$ cat config.mk
export PLATFORM = asap7
export DESIGN_NAME = phase_peak_scheduler
export DESIGN_NICKNAME = d
export VERILOG_FILES = /design/src/rtl/phase_peak_scheduler.sv
export SDC_FILE = /design/constraint.sdc
export NUM_CORES = 1
export LEC_CHECK = 0
export BUFFER_PORTS_ARGS = -buffer_cell BUFx2_ASAP7_75t_R
export CORE_AREA = 1 1 17.6 17.8
export CORNER = TC
export CTS_CLUSTER_SIZE = 12
export DETAILED_ROUTE_END_ITERATION = 10
export DIE_AREA = 0 0 18.6 18.8
export PLACE_DENSITY = 0.82
export SLEW_MARGIN = 20
export SYNTH_ARGS = -nofsm -noshare
export SYNTH_HDL_FRONTEND = slang
export SYNTH_SLANG_ARGS = --single-unit
export TNS_END_PERCENT = 5
$ cat constraint.sdc
# times in ps, capacitances in fF
create_clock -name clock -period 620 [get_ports clock]
set_clock_uncertainty 20 [all_clocks]
set_input_delay 62 -clock clock [delete_from_list [all_inputs] [get_ports clock]]
set_output_delay 62 -clock clock [all_outputs]
set_load 5 [all_outputs]
$ cat src/rtl/phase_peak_scheduler.sv
// -----------------------------------------------------------------------------
// phase_peak_scheduler
//
// Runs the phase detector once per FFT frame. The FFT output stream is snooped
// and the peak-magnitude bin of the lower half-spectrum is tracked. Once the
// frame's last beat has been seen, the peak bin is handed to the phase detector
// as a one-cycle request (k_max/k_max_valid). The returned phase pair is then
// captured, and one result beat per frame is emitted over valid/ready.
//
// Ports
//   clock, reset          system clock, synchronous active-high reset
//   fft_tdata[47:0]       {im[47:24], re[23:0]}, signed two's complement
//   fft_tvalid/tlast      snooped FFT beat qualifiers (no backpressure)
//   fft_tuser[15:0]       bin index in [ADDR_WIDTH-1:0]
//   k_max, k_max_valid    peak bin request to the phase detector (held value,
//                         one-cycle pulse)
//   phase, phase_last,    phase detector response
//   phases_valid
//   out_tvalid/out_tready result handshake
//   out_bin, out_phase,   result fields (out_dphase = phase - phase_last,
//   out_dphase,           wrapping modulo 2**PHASE_WIDTH)
//   out_timeout
//   drop_count[7:0]       saturating count of dropped frames
//
// Build option
//   PEAK_THRESHOLD_EN     adds mag_threshold[24:0] input and out_silent output.
//                         Frames whose peak magnitude is below the threshold
//                         skip the phase detector and produce a silent result.
//
// State table
//   state      | meaning
//   S_COLLECT  | searching the current frame for its peak
//   S_ISSUE    | k_max_valid high for one cycle
//   S_WAIT_PH  | waiting for phases_valid or the timeout
//   S_OUTPUT   | result beat presented, waiting for out_tready
// -----------------------------------------------------------------------------
module phase_peak_scheduler #(
  parameter int ADDR_WIDTH     = 11,
  parameter int PHASE_WIDTH    = 24,
  parameter bit SKIP_DC        = 1'b1,
  parameter int TIMEOUT_CYCLES = 15
) (
  input  logic                   clock,
  input  logic                   reset,
  input  logic [47:0]            fft_tdata,
  input  logic                   fft_tvalid,
  input  logic                   fft_tlast,
  input  logic [15:0]            fft_tuser,
  output logic [ADDR_WIDTH-1:0]  k_max,
  output logic                   k_max_valid,
  input  logic [PHASE_WIDTH-1:0] phase,
  input  logic [PHASE_WIDTH-1:0] phase_last,
  input  logic                   phases_valid,
  output logic                   out_tvalid,
  input  logic                   out_tready,
  output logic [ADDR_WIDTH-1:0]  out_bin,
  output logic [PHASE_WIDTH-1:0] out_phase,
  output logic [PHASE_WIDTH-1:0] out_dphase,
  output logic                   out_timeout,
`ifdef PEAK_THRESHOLD_EN
  input  logic [24:0]            mag_threshold,
  output logic                   out_silent,
`endif
  output logic [7:0]             drop_count
);

  localparam int CNT_W = $clog2(TIMEOUT_CYCLES + 1);
  localparam logic [ADDR_WIDTH-1:0] DC_BIN = SKIP_DC ? ADDR_WIDTH'(1) : '0;

  typedef enum logic [1:0] {
    S_COLLECT = 2'd0,
    S_ISSUE   = 2'd1,
    S_WAIT_PH = 2'd2,
    S_OUTPUT  = 2'd3
  } state_t;

  state_t                 state_q, state_d;

  // magnitude pipe stage
  logic [24:0]            mag_q, mag_d;
  logic [ADDR_WIDTH-1:0]  bin_q, bin_d;
  logic                   cand_q, cand_d;
  logic                   last_q, last_d;
  logic                   acc_last_q, acc_last_d;

  // running peak
  logic [24:0]            max_q, max_d;
  logic [ADDR_WIDTH-1:0]  max_bin_q, max_bin_d;

  logic                   drop_pending_q, drop_pending_d;
  logic [7:0]             drop_count_q, drop_count_d;
  logic [CNT_W-1:0]       cnt_q, cnt_d;

  logic [ADDR_WIDTH-1:0]  k_max_q, k_max_d;
  logic                   k_max_valid_q, k_max_valid_d;
  logic                   out_tvalid_q, out_tvalid_d;
  logic [ADDR_WIDTH-1:0]  out_bin_q, out_bin_d;
  logic [PHASE_WIDTH-1:0] out_phase_q, out_phase_d;
  logic [PHASE_WIDTH-1:0] out_dphase_q, out_dphase_d;
  logic                   out_timeout_q, out_timeout_d;
`ifdef PEAK_THRESHOLD_EN
  logic                   out_silent_q, out_silent_d;
`endif

  logic [24:0]            re_ext, im_ext, abs_re, abs_im;
  logic [ADDR_WIDTH-1:0]  beat_bin;
  logic                   in_collect, accept;
  logic                   upd;
  logic [24:0]            peak_mag;
  logic [ADDR_WIDTH-1:0]  peak_bin;

  // Only the low ADDR_WIDTH bits of tuser carry the bin index.
  logic                   unused_tuser;
  assign unused_tuser = ^fft_tuser[15:ADDR_WIDTH];

  always_comb begin
    // |x| on a 25-bit extension so that -2**23 maps to +2**23 without clipping
    re_ext   = {fft_tdata[23], fft_tdata[23:0]};
    im_ext   = {fft_tdata[47], fft_tdata[47:24]};
    abs_re   = fft_tdata[23] ? (25'd0 - re_ext) : re_ext;
    abs_im   = fft_tdata[47] ? (25'd0 - im_ext) : im_ext;
    beat_bin = fft_tuser[ADDR_WIDTH-1:0];

    in_collect = (state_q == S_COLLECT);
    accept     = fft_tvalid && in_collect && !drop_pending_q;

    mag_d      = abs_re + abs_im;
    bin_d      = beat_bin;
    cand_d     = accept && !beat_bin[ADDR_WIDTH-1] &&
                 (!SKIP_DC || (beat_bin != '0));
    last_d     = fft_tvalid && fft_tlast;
    acc_last_d = accept && fft_tlast;

    // Strict compare: on a tie the earlier (lower) bin is kept.
    upd      = cand_q && (mag_q > max_q);
    peak_mag = upd ? mag_q : max_q;
    peak_bin = upd ? bin_q : max_bin_q;

    // Any frame end re-arms the search, including ends of dropped frames.
    max_d     = last_q ? 25'd0 : peak_mag;
    max_bin_d = last_q ? DC_BIN : peak_bin;

    // A beat arriving outside COLLECT poisons the rest of its frame; the
    // frame is counted as dropped at its tlast.
    drop_pending_d = drop_pending_q;
    drop_count_d   = drop_count_q;
    if (fft_tvalid && (drop_pending_q || !in_collect)) begin
      if (fft_tlast) begin
        drop_pending_d = 1'b0;
        if (drop_count_q != 8'hFF) begin
          drop_count_d = drop_count_q + 8'd1;
        end
      end else begin
        drop_pending_d = 1'b1;
      end
    end

    state_d       = state_q;
    cnt_d         = cnt_q;
    k_max_d       = k_max_q;
    k_max_valid_d = 1'b0;
    out_tvalid_d  = out_tvalid_q;
    out_bin_d     = out_bin_q;
    out_phase_d   = out_phase_q;
    out_dphase_d  = out_dphase_q;
    out_timeout_d = out_timeout_q;
`ifdef PEAK_THRESHOLD_EN
    out_silent_d  = out_silent_q;
`endif

    case (state_q)
      S_COLLECT: begin
        if (acc_last_q) begin
`ifdef PEAK_THRESHOLD_EN
          if (peak_mag < mag_threshold) begin
            state_d       = S_OUTPUT;
            out_tvalid_d  = 1'b1;
            out_bin_d     = '0;
            out_phase_d   = '0;
            out_dphase_d  = '0;
            out_timeout_d = 1'b0;
            out_silent_d  = 1'b1;
          end else begin
            state_d       = S_ISSUE;
            k_max_d       = peak_bin;
            k_max_valid_d = 1'b1;
          end
`else
          state_d       = S_ISSUE;
          k_max_d       = peak_bin;
          k_max_valid_d = 1'b1;
`endif
        end
      end

      S_ISSUE: begin
        state_d = S_WAIT_PH;
        cnt_d   = CNT_W'(TIMEOUT_CYCLES);
      end

      S_WAIT_PH: begin
        // phases_valid is checked first so it wins a same-cycle timeout.
        if (phases_valid) begin
          state_d       = S_OUTPUT;
          out_tvalid_d  = 1'b1;
          out_bin_d     = k_max_q;
          out_phase_d   = phase;
          out_dphase_d  = phase - phase_last;
          out_timeout_d = 1'b0;
`ifdef PEAK_THRESHOLD_EN
          out_silent_d  = 1'b0;
`endif
        end else if (cnt_q <= CNT_W'(1)) begin
          state_d       = S_OUTPUT;
          out_tvalid_d  = 1'b1;
          out_bin_d     = k_max_q;
          out_phase_d   = '0;
          out_dphase_d  = '0;
          out_timeout_d = 1'b1;
`ifdef PEAK_THRESHOLD_EN
          out_silent_d  = 1'b0;
`endif
        end else begin
          cnt_d = cnt_q - CNT_W'(1);
        end
      end

      S_OUTPUT: begin
        if (out_tready) begin
          state_d      = S_COLLECT;
          out_tvalid_d = 1'b0;
        end
      end

      default: begin
        state_d = S_COLLECT;
      end
    endcase
  end

  always_ff @(posedge clock) begin
    if (reset) begin
      state_q        <= S_COLLECT;
      mag_q          <= '0;
      bin_q          <= '0;
      cand_q         <= 1'b0;
      last_q         <= 1'b0;
      acc_last_q     <= 1'b0;
      max_q          <= '0;
      max_bin_q      <= DC_BIN;
      drop_pending_q <= 1'b0;
      drop_count_q   <= '0;
      cnt_q          <= '0;
      k_max_q        <= '0;
      k_max_valid_q  <= 1'b0;
      out_tvalid_q   <= 1'b0;
      out_bin_q      <= '0;
      out_phase_q    <= '0;
      out_dphase_q   <= '0;
      out_timeout_q  <= 1'b0;
`ifdef PEAK_THRESHOLD_EN
      out_silent_q   <= 1'b0;
`endif
    end else begin
      state_q        <= state_d;
      mag_q          <= mag_d;
      bin_q          <= bin_d;
      cand_q         <= cand_d;
      last_q         <= last_d;
      acc_last_q     <= acc_last_d;
      max_q          <= max_d;
      max_bin_q      <= max_bin_d;
      drop_pending_q <= drop_pending_d;
      drop_count_q   <= drop_count_d;
      cnt_q          <= cnt_d;
      k_max_q        <= k_max_d;
      k_max_valid_q  <= k_max_valid_d;
      out_tvalid_q   <= out_tvalid_d;
      out_bin_q      <= out_bin_d;
      out_phase_q    <= out_phase_d;
      out_dphase_q   <= out_dphase_d;
      out_timeout_q  <= out_timeout_d;
`ifdef PEAK_THRESHOLD_EN
      out_silent_q   <= out_silent_d;
`endif
    end
  end

  assign k_max       = k_max_q;
  assign k_max_valid = k_max_valid_q;
  assign out_tvalid  = out_tvalid_q;
  assign out_bin     = out_bin_q;
  assign out_phase   = out_phase_q;
  assign out_dphase  = out_dphase_q;
  assign out_timeout = out_timeout_q;
  assign drop_count  = drop_count_q;
`ifdef PEAK_THRESHOLD_EN
  assign out_silent  = out_silent_q;
`endif

endmodule

Word-level counts from Yosys, hierarchy flattened
Cells that the tools add are included.
{"block": "op_classes", "n_addsub": 6, "magnitude_cmp": 2, "n_reduce_logical": 25, "muxes": 23, "eq_ne": 9, "n_bitwise": 1}
{"cell": "$mux W24", "count": 3}
{"cell": "$mux W25", "count": 2}
{"cell": "$sub A1 B24 Y25 const A", "count": 2}
{"cell": "$mux W11", "count": 3}
{"cell": "$add A25 B25 Y25", "count": 1}
{"cell": "$gt A25 B25 Y1", "count": 1}
{"cell": "$sub A24 B24 Y24", "count": 1}
{"cell": "$reduce_and A3 Y1", "count": 4}
{"cell": "$reduce_bool A11 Y1", "count": 1}
{"cell": "$add A8 B1 Y8 const B", "count": 1}
{"cell": "$logic_and A1 B1 Y1", "count": 8}
{"cell": "$mux W2", "count": 4}
{"cell": "$mux W4", "count": 2}
{"cell": "$ne A2 B2 Y1 const B", "count": 4}
{"cell": "$ne A8 B8 Y1 const B", "count": 1}
{"cell": "$pmux W2 S4", "count": 1}
{"cell": "$pmux W4 S2", "count": 1}
{"cell": "$mux W1", "count": 6}
{"cell": "$reduce_bool A2 Y1", "count": 3}
{"cell": "$eq A2 B2 Y1 const B", "count": 2}
{"cell": "$le A4 B1 Y1 const B", "count": 1}
{"cell": "$reduce_and A2 Y1", "count": 2}
{"cell": "$reduce_or A2 Y1", "count": 2}
{"cell": "$sub A4 B1 Y4 const B", "count": 1}
{"cell": "other kinds (7)", "count": 9}
{"block": "word_totals", "input_bits": 118, "register_bits": 163, "out_inout_bits": 81}

Logic depth before layout (Yosys ltp)
Gate-level depths: netlist of run 1.
{"block": "depth", "depth_word": 5, "ltp_mapped": 14, "depth_no_buf": 14}

Worst setup path after synthesis of run 1
OpenSTA, ideal clock, no wires.
{"block": "synth_path", "path_type": "input to register", "from": "input fft_tdata[47]", "to": "register mag_q[22]", "path_slack_ps": 104.1, "t_arrival_ps": 489.1, "stages": 14, "setup_time_ps": 6.9, "cell_sequence": "BUFx2 BUFx2 BUFx2 NAND2x1 XNOR2x2 FAx1 MAJx2 MAJx2 OA31x2 OA221x2 OA211x2 OR3x1 AND4x1 OR4x1"}
{"block": "synth_between", "elab_chain_cells": 2}
{"item": "start: declaration", "line_no": "45", "rtl": "input logic [47:0] fft_tdata,"}
{"item": "$mux W25", "line_no": "121", "rtl": "abs_im = fft_tdata[47] ? (25'd0 - im_ext) : im_ext;"}
{"item": "$add A25 B25 Y25", "line_no": "127", "rtl": "mag_d = abs_re + abs_im;"}
{"item": "end signal: assignment", "line_no": "266", "rtl": "mag_q <= mag_d;"}
{"item": "end: declaration", "line_no": "80", "rtl": "logic [24:0] mag_q, mag_d;"}
Every way passes these cells.
A chain may end at the register's enable or synchronous reset.

Worst setup path in the final report of run 1
{"block": "layout_path", "from": "register max_q[20]", "to": "register max_q[8]"}
{"block": "layout_between", "elab_chain_cells": 2}
{"item": "start: declaration", "line_no": "87", "rtl": "logic [24:0] max_q, max_d;"}
{"item": "start signal: assignment", "line_no": "271", "rtl": "max_q <= max_d;"}
{"item": "$gt A25 B25 Y1", "line_no": "135", "rtl": "upd = cand_q && (mag_q > max_q);"}
{"item": "$logic_and A1 B1 Y1", "line_no": "135"}
Every way passes these cells.

==> flow_metrics.tcl, run 1 <==
set metrics [dict create \
    clkLatencyLatePin_ps 86 \
    yosys_reg_bits 163 \
    ys_types 38 \
    power.static_leakage_nw 156.6 \
    global_route_wire_length_before_repair_um 4521 \
    worst-r2r-cell-count 11 \
    total_grt_usage_pct 9.546 \
    max_freq_ghz 2.109 \
    critical_path_peak_fanout 50 \
    die_x_um 18.60 \
    first_global_vias 10640 \
    layout.nets 1556 \
    totalWireLength_um 2785 \
    critical_path_class "reg2reg" \
    ir_worst_vdd_mv 3.527 \
    clock_tree.buffer_depth 2 \
    vias 11068 \
    rsz0062_at_grt "false" \
    grt_start_max_net_pins 64 \
    timing.hold.worst_endpoint "out_phase[19]" \
    hold_path_startpoint "phase[19]" \
    number_of_warnings_issued_by_yosys 1 \
    core-area_sq_um 272.2 \
    per_cell_routed_wire_length_um 1.774 \
    routabilityCongestion 0.5525 \
    syn_avg_cell_area_sq_um 0.1271 \
    post_synth_inst_count 1227 \
    status "completed" \
    dr_drc_count 0 \
    r2r-start "max_q[20]" \
    placement_rows 61 \
    detail_route.iter0.violations 228 \
    hold-path-cell-count 3 \
    fp.dieArea_sq_um 349.7 \
    final_max_slew_viol_count 0 \
    globalRoute.totalOverflow 0 \
    post-route-cell-area_sq_um 180.9 \
    netlist_area_sq_um 156.0 \
    postSynthNetCount 1348 \
    area.growth.synth_to_final_pct 15.95 \
    post_drt_via_cell_ratio 7.050 \
    fin_worst_hold_slack_ps 3.561 \
    antenna-diode-count 0 \
    critPathArrivalTime_ps 531 \
    worstPathRequired_ps 676 \
    most_frequent_cells_in_the_layout "BUFx2 (236), INVx1 (173), DFFHQNx1 (163)" \
    min_period_ps 474.2 \
    tritoncts "built" \
    setup.worst_path.start_class "flop" \
    routed-wl-m4_um 214 \
    post_dp_cell_area_sq_um 170.0 \
    routed.top_layer "M5" \
    antenna_violating_nets_post_route 0 \
    layout.cells.most_common "BUFx2" \
    final_layout_size_suffix_gt1_share_pct 52.21 \
    crit_path_capture_type "flop" \
    clock_sinks 163 \
    ys_seq_area_share_pct 30.47 \
    ff_to_ff_setup_slack_ps 146 \
    timing.final.hold_violations 0 \
    timing.final.crit_share_pct 76.48 \
    dpl.hpwl_um 2153 \
    clkSlewWorstSetupHoldPaths_ps 19 \
    tightest_slew_ps 157.0 \
    cellPowerDensity_mw_per_mm2 5687 \
    placement.io_buffers 193 \
    max-slew-margin-rel_pct 50.94 \
    tns_ps 0 \
    cts-buffers-inserted 17 \
    max_cap_violations 0 \
    clk_root_buffer_cell "BUFx4" \
    r2r-end "max_q[8]" \
    wl_m2_um 1030 \
    final_count_of_negative_setup_slack_endpoints 0 \
    post-cts-setup-buffers 0 \
    drt_first_pass_iters 4 \
    htree_num_levels 4 \
    design.portCount 199 \
    initial_utilization_pct 57.32 \
    m3RoutedLength_um 1424 \
    hold_class "in2reg" \
    die_h_um 18.80 \
]
[layout make-up]
type,count,area [sq um]
Clock buffer,21,4.884
Inverter,174,7.625
Timing Repair Buffer,242,17.79
Tap cell,122,3.558
Multi-Input combinational cell,837,96.67
Sequential cell,163,47.53
Fill cell,1354,91.26
Clock inverter,11,2.843
[per-layer routing]
| layer | GRT usage (%) | vias up |
|---|---|---|
| M1 | - | 4564 |
| M2 | 19.47 | 5887 |
| M3 | 21.08 | 496 |
| M4 | 2.623 | 121 |
| M5 | 3.217 | 0 |
| M6 | 0 | 0 |
| M7 | 0 | - |
[sequential cells by signal, summed over array words and instances, names as in the netlist, 2 cells and up]
name / flops
out_bin: 11
state_q: 2
out_phase: 24
max_bin_q: 11
mag_q: 25
max_q: 25
out_dphase: 24
cnt_q: 4
k_max: 11
bin_q: 11
drop_count: 8
[repair_timing]
| action | in CTS | in global routing |
|---|---|---|
| endpoints found under the hold margin | 25 | 8 |
| hold buffers | 35 | 8 |
| gates resized for setup | 0 | 0 |
[critical path, cell delays in order (launching register included)]
cell and delay, ps:
DFFHQNx1 66, XNOR2x2 40, OA211x2 39, AO22x1 30, MAJx2 29, MAJx2 29
MAJx2 28, MAJx2 29, OAI21x1 15, BUFx3 72, NAND2x1 17, OA211x2 40
[kinds of logic after synthesis]
| logic type | after synthesis | share of synthesized area, % |
|---|---|---|
| AND/OR/NAND/NOR | 383 | 22.36 |
| AO/OA/AOI/OAI | 259 | 20.33 |
| buffers and inverters | 227 | 7.570 |
| flip-flops | 163 | 30.47 |
| XOR/XNOR | 144 | 14.85 |
| adder cells (fa/ha/maj) | 51 | 4.430 |
[cell usage after synthesis]
library cell	count	area, sq um
MAJx2	48	6.299
AO22x1	8	1.050
OR5x1	8	0.9331
OR3x1	26	2.274
AOI221x1	2	0.4082
DFFHQNx1	163	47.53
OA222x2	1	0.1750
AND5x1	2	0.2333
OA211x2	57	6.648
AO221x1	4	0.5832
AND4x1	8	0.8165
NOR3x1	1	0.1604
OR4x1	26	2.654
OAI21x1	6	0.6998
AO211x2	2	0.4666
FAx1	3	0.6124
AND2x2	112	9.798
OA221x2	2	0.4666
XOR2x2	42	6.736
NAND3x1	7	1.123
NOR2x1	27	2.362
AO21x1	29	2.537
XNOR2x2	97	15.56
OR2x2	50	4.374
OA21x2	54	5.511
AND3x1	33	2.887
BUFx2	48	3.499
AOI211x1	5	0.8748
AO31x2	1	0.2333
OAI22x1	9	1.312
AOI21x1	10	1.166
OA31x2	15	3.281
AO32x1	54	6.299
BUFx4f	1	0.1166
INVx1	174	7.611
NAND2x1	83	7.261
BUFx6f	4	0.5832
XNOR2x1	5	0.8748
[power breakdown]
| part | total, mW | internal, mW | leakage [nW] | switching (mW) |
|---|---|---|---|---|
| clock network | 0.324 | 0.182 | 9.33 | 0.142 |
| logic | 0.338 | 0.187 | 111 | 0.151 |
| registers | 0.366 | 0.350 | 36.1 | 0.0156 |
[how the worst max path moves through the flow]
stage / start / endpoint / slack [ps] / cells after the start
final: max_q[20] / max_q[8] / 146 / 11
after global routing: max_q[20] / max_q[18] / 132 / 11
after CTS: max_q[20] / max_q[21] / 149 / 11
after detailed placement: fft_tdata[25] / mag_q[21] / 85 / 11
after global placement: fft_tdata[25] / mag_q[21] / 90 / 11
after floorplan: fft_tdata[47] / mag_q[22] / 104 / 14
[per-stage QoR]
step                instances  power (mW)  setup WS [ps]  utilization [%]
global route             1570       1.055          132.4            66.47
finish                   1570       1.029          145.8            66.47
global placement         1495      0.7063          89.91            62.48
detailed placement       1495      0.7109          84.63            62.48
floorplan                1227      0.6666          104.1                -
CTS                      1562       1.031          148.8            66.25
(Power assumes the default switching activity.)
==> inputs of run 2 (changes only) <==
--- a/config.mk
+++ b/config.mk
@@ -6,12 +6,12 @@
 export NUM_CORES = 1
 export LEC_CHECK = 0
 export BUFFER_PORTS_ARGS = -buffer_cell BUFx2_ASAP7_75t_R
-export CORE_AREA = 1 1 17.6 17.8
+export CORE_AREA = 1 1 18.5 18.7
 export CORNER = TC
 export CTS_CLUSTER_SIZE = 12
 export DETAILED_ROUTE_END_ITERATION = 10
-export DIE_AREA = 0 0 18.6 18.8
-export PLACE_DENSITY = 0.82
+export DIE_AREA = 0 0 19.5 19.7
+export PLACE_DENSITY = 0.78
 export SLEW_MARGIN = 20
 export SYNTH_ARGS = -nofsm -noshare
 export SYNTH_HDL_FRONTEND = slang
==> constraint.sdc (replaced) <==
# times in ps, capacitances in fF
create_clock -name clock -period 400 [get_ports clock]
set_clock_uncertainty 20 [all_clocks]
set_input_delay 40 -clock clock [delete_from_list [all_inputs] [get_ports clock]]
set_output_delay 40 -clock clock [all_outputs]
set_load 5 [all_outputs]
==> run 2 against run 1 <==
- the run now ends with negative setup slack unresolved
- critical path depth grew 2
- final cell count grew 13%
- combinational power rose by 79%
- die area is 9.9% higher
==> flow_metrics.tcl, run 2 (same netlist as run 1, synthesis figures left out) <==
set metrics [dict create \
    power.share.combinational_pct 36.6 \
    drt_first_pass_iters 4 \
    tritoncts "built" \
    initial_utilization_pct 50.96 \
    final_layout_size_suffix_gt1_share_pct 58.62 \
    globalRoute.totalOverflow 0 \
    max_freq_ghz 2.396 \
    cellPowerDensity_mw_per_mm2 8331 \
    hold_class "in2reg" \
    status "complete, but fails checks" \
    clock_sinks 163 \
    vias 12038 \
    power.switching_fraction_pct 29.14 \
    r2r-end "k_max[0]" \
    timing.final.crit_share_pct 104.3 \
    fin_util_pct 64.87 \
    dpl.hpwl_um 2280 \
    die_h_um 19.70 \
    clock_tree.buffer_depth 2 \
    total_grt_usage_pct 9.691 \
    min_period_ps 417.3 \
    netSwitchingPower_mw 0.4821 \
    max-slew-margin-rel_pct 62.94 \
    antenna-diode-count 0 \
    layout.cells.most_common "BUFx2" \
    crit_start "mag_q[20]" \
    critical_path_peak_fanout 4 \
    multi_input_area_sq_um 97.20 \
    post_dp_cell_area_sq_um 182.5 \
    first_global_vias 11463 \
    dr_drc_count 0 \
    layout.nets 1756 \
    failed_checks "negative setup slack" \
    antenna_violating_nets_post_route 0 \
    most_frequent_cells_in_the_layout "BUFx2 (297), INVx1 (173), DFFHQNx1 (163)" \
    postLayoutSetupSlackWorst_ps -17.30 \
    wl_m2_um 1128 \
    detail_route.iter0.violations 300 \
    critical_path_class "reg2reg" \
    pwr-share-seq_pct 34.3 \
    timing.final.hold_violations 0 \
    totalWireLength_um 3021 \
    r2r-start "mag_q[20]" \
    cts-buffers-inserted 17 \
    core-area_sq_um 306.1 \
    final_count_of_negative_setup_slack_endpoints 48 \
    reg_top3 "mag_q: 25 flops, max_q: 25 flops" \
    clk_network_pwr_share_pct 29.1 \
    clkLatencyLatePin_ps 86 \
    max_cap_violations 0 \
    worst-r2r-cell-count 13 \
    placement_rows 65 \
    per_cell_routed_wire_length_um 1.699 \
    internal_power_mw 1.172 \
    clkSlewWorstSetupHoldPaths_ps 17 \
    post-route-cell-area_sq_um 198.6 \
    die_x_um 19.50 \
    area.sequential_sq_um 47.53 \
    placement.io_buffers 193 \
    design.portCount 199 \
    clk_root_buffer_cell "BUFx4" \
    worstPathRequired_ps 458 \
    fp.dieArea_sq_um 384.2 \
    post_drt_via_cell_ratio 6.771 \
    global_route_wire_length_before_repair_um 5043 \
    area.growth.synth_to_final_pct 27.29 \
    tightest_slew_ps 118.6 \
    ff_to_ff_setup_slack_ps -17 \
    hold-path-cell-count 5 \
    power.static_leakage_nw 181.1 \
    ir_worst_vdd_mv 3.437 \
    critPathArrivalTime_ps 475 \
    htree_num_levels 4 \
    nFillCells 1500 \
    final_max_slew_viol_count 0 \
    routabilityCongestion 0.5502 \
    hold_path_startpoint "phase_last[23]" \
    setup.worst_path.start_class "flop" \
    crit_path_capture_type "flop" \
    m3RoutedLength_um 1539 \
    routed-wl-m4_um 218 \
    timing.hold.worst_endpoint "out_dphase[23]" \
    rsz0062_at_grt "true" \
    grt_start_max_net_pins 42 \
]
## run 2: cell count changes in the layout (fill, tap and decap cells not counted), moves of 2 or more
cell | previous run | this run
BUFx2 | 236 | 297
NAND2x1 | 83 | 74
BUFx10 | 17 | 19
NAND2x2 | 0 | 9
BUFx3 | 5 | 130
CKINVDCx6p67 | 4 | 1
BUFx6f | 1 | 12
## run 2: power by group through the flow
stage               Combinational (mW)  Sequential (mW)  Clock (mW)
floorplan                        0.453            0.581           0
global placement                 0.573            0.584           0
detailed placement               0.578            0.584           0
CTS                              0.604            0.568       0.488
global route                     0.631            0.569       0.502
finish                           0.605            0.568       0.481
## run 2: what timing repair did
item,CTS,global route
gates resized for setup,13,4
gates cloned,1,0
hold buffers,101,3
endpoints found under the setup margin,47,48
setup buffers,5,1
hold endpoints to repair,64,3
pin swaps,17,8
## run 2: worst max-delay path by stage
stage,endpoint,slack (ps),cells past startpoint
global placement,mag_q[17],-77,13
global route,k_max[0],-28,13
floorplan,mag_q[21],-70,12
finish,k_max[0],-17,13
detailed placement,mag_q[17],-78,13
CTS,max_bin_q[1],-20,12
## run 2: final cells by class
type                            instances  area share (%)
Multi-Input combinational cell        837           48.95
Clock buffer                           23           2.504
Timing Repair Buffer                  442           17.81
Tap cell                              130           1.909
Sequential cell                       163           23.94
Inverter                              174           3.840
Clock inverter                          9           1.050
## run 2: per-stage QoR
stage / worst slack, ps / TNS, ps / instances / power, mW / hold WS [ps]
floorplan: -69.63 / -2131 / 1227 / 1.034 / 22.05
global placement: -76.94 / -1586 / 1636 / 1.157 / 31.62
finish: -17.30 / -538.3 / 1778 / 1.654 / 4.571
detailed placement: -77.75 / -1637 / 1636 / 1.163 / 32.24
CTS: -19.66 / -749.3 / 1774 / 1.659 / 0.5425
global route: -28.12 / -1083 / 1778 / 1.702 / 0.04076
## run 2: metal layers
| layer | global-route usage [%] | vias up | share of wire, % |
|---|---|---|---|
| M5 | 3.234 | 0 | 4.4 |
| M1 | - | 4964 | - |
| M6 | 0 | 0 | 0 |
| M2 | 20.62 | 6359 | 37 |
| M4 | 2.437 | 132 | 7.2 |
| M7 | 0 | - | 0 |
| M3 | 20.65 | 583 | 51 |
## run 2: critical path: stages (launching register included)
cell and delay [ps]:
DFFHQNx1 57, XNOR2x2 38, OA211x2 38, AO22x2 27, MAJx2 25, MAJx2 26, MAJx2 26, MAJx2 28
OAI21x1 23, BUFx6f 26, BUFx6f 19, BUFx6f 18, NAND2x2 8, AO32x1 29
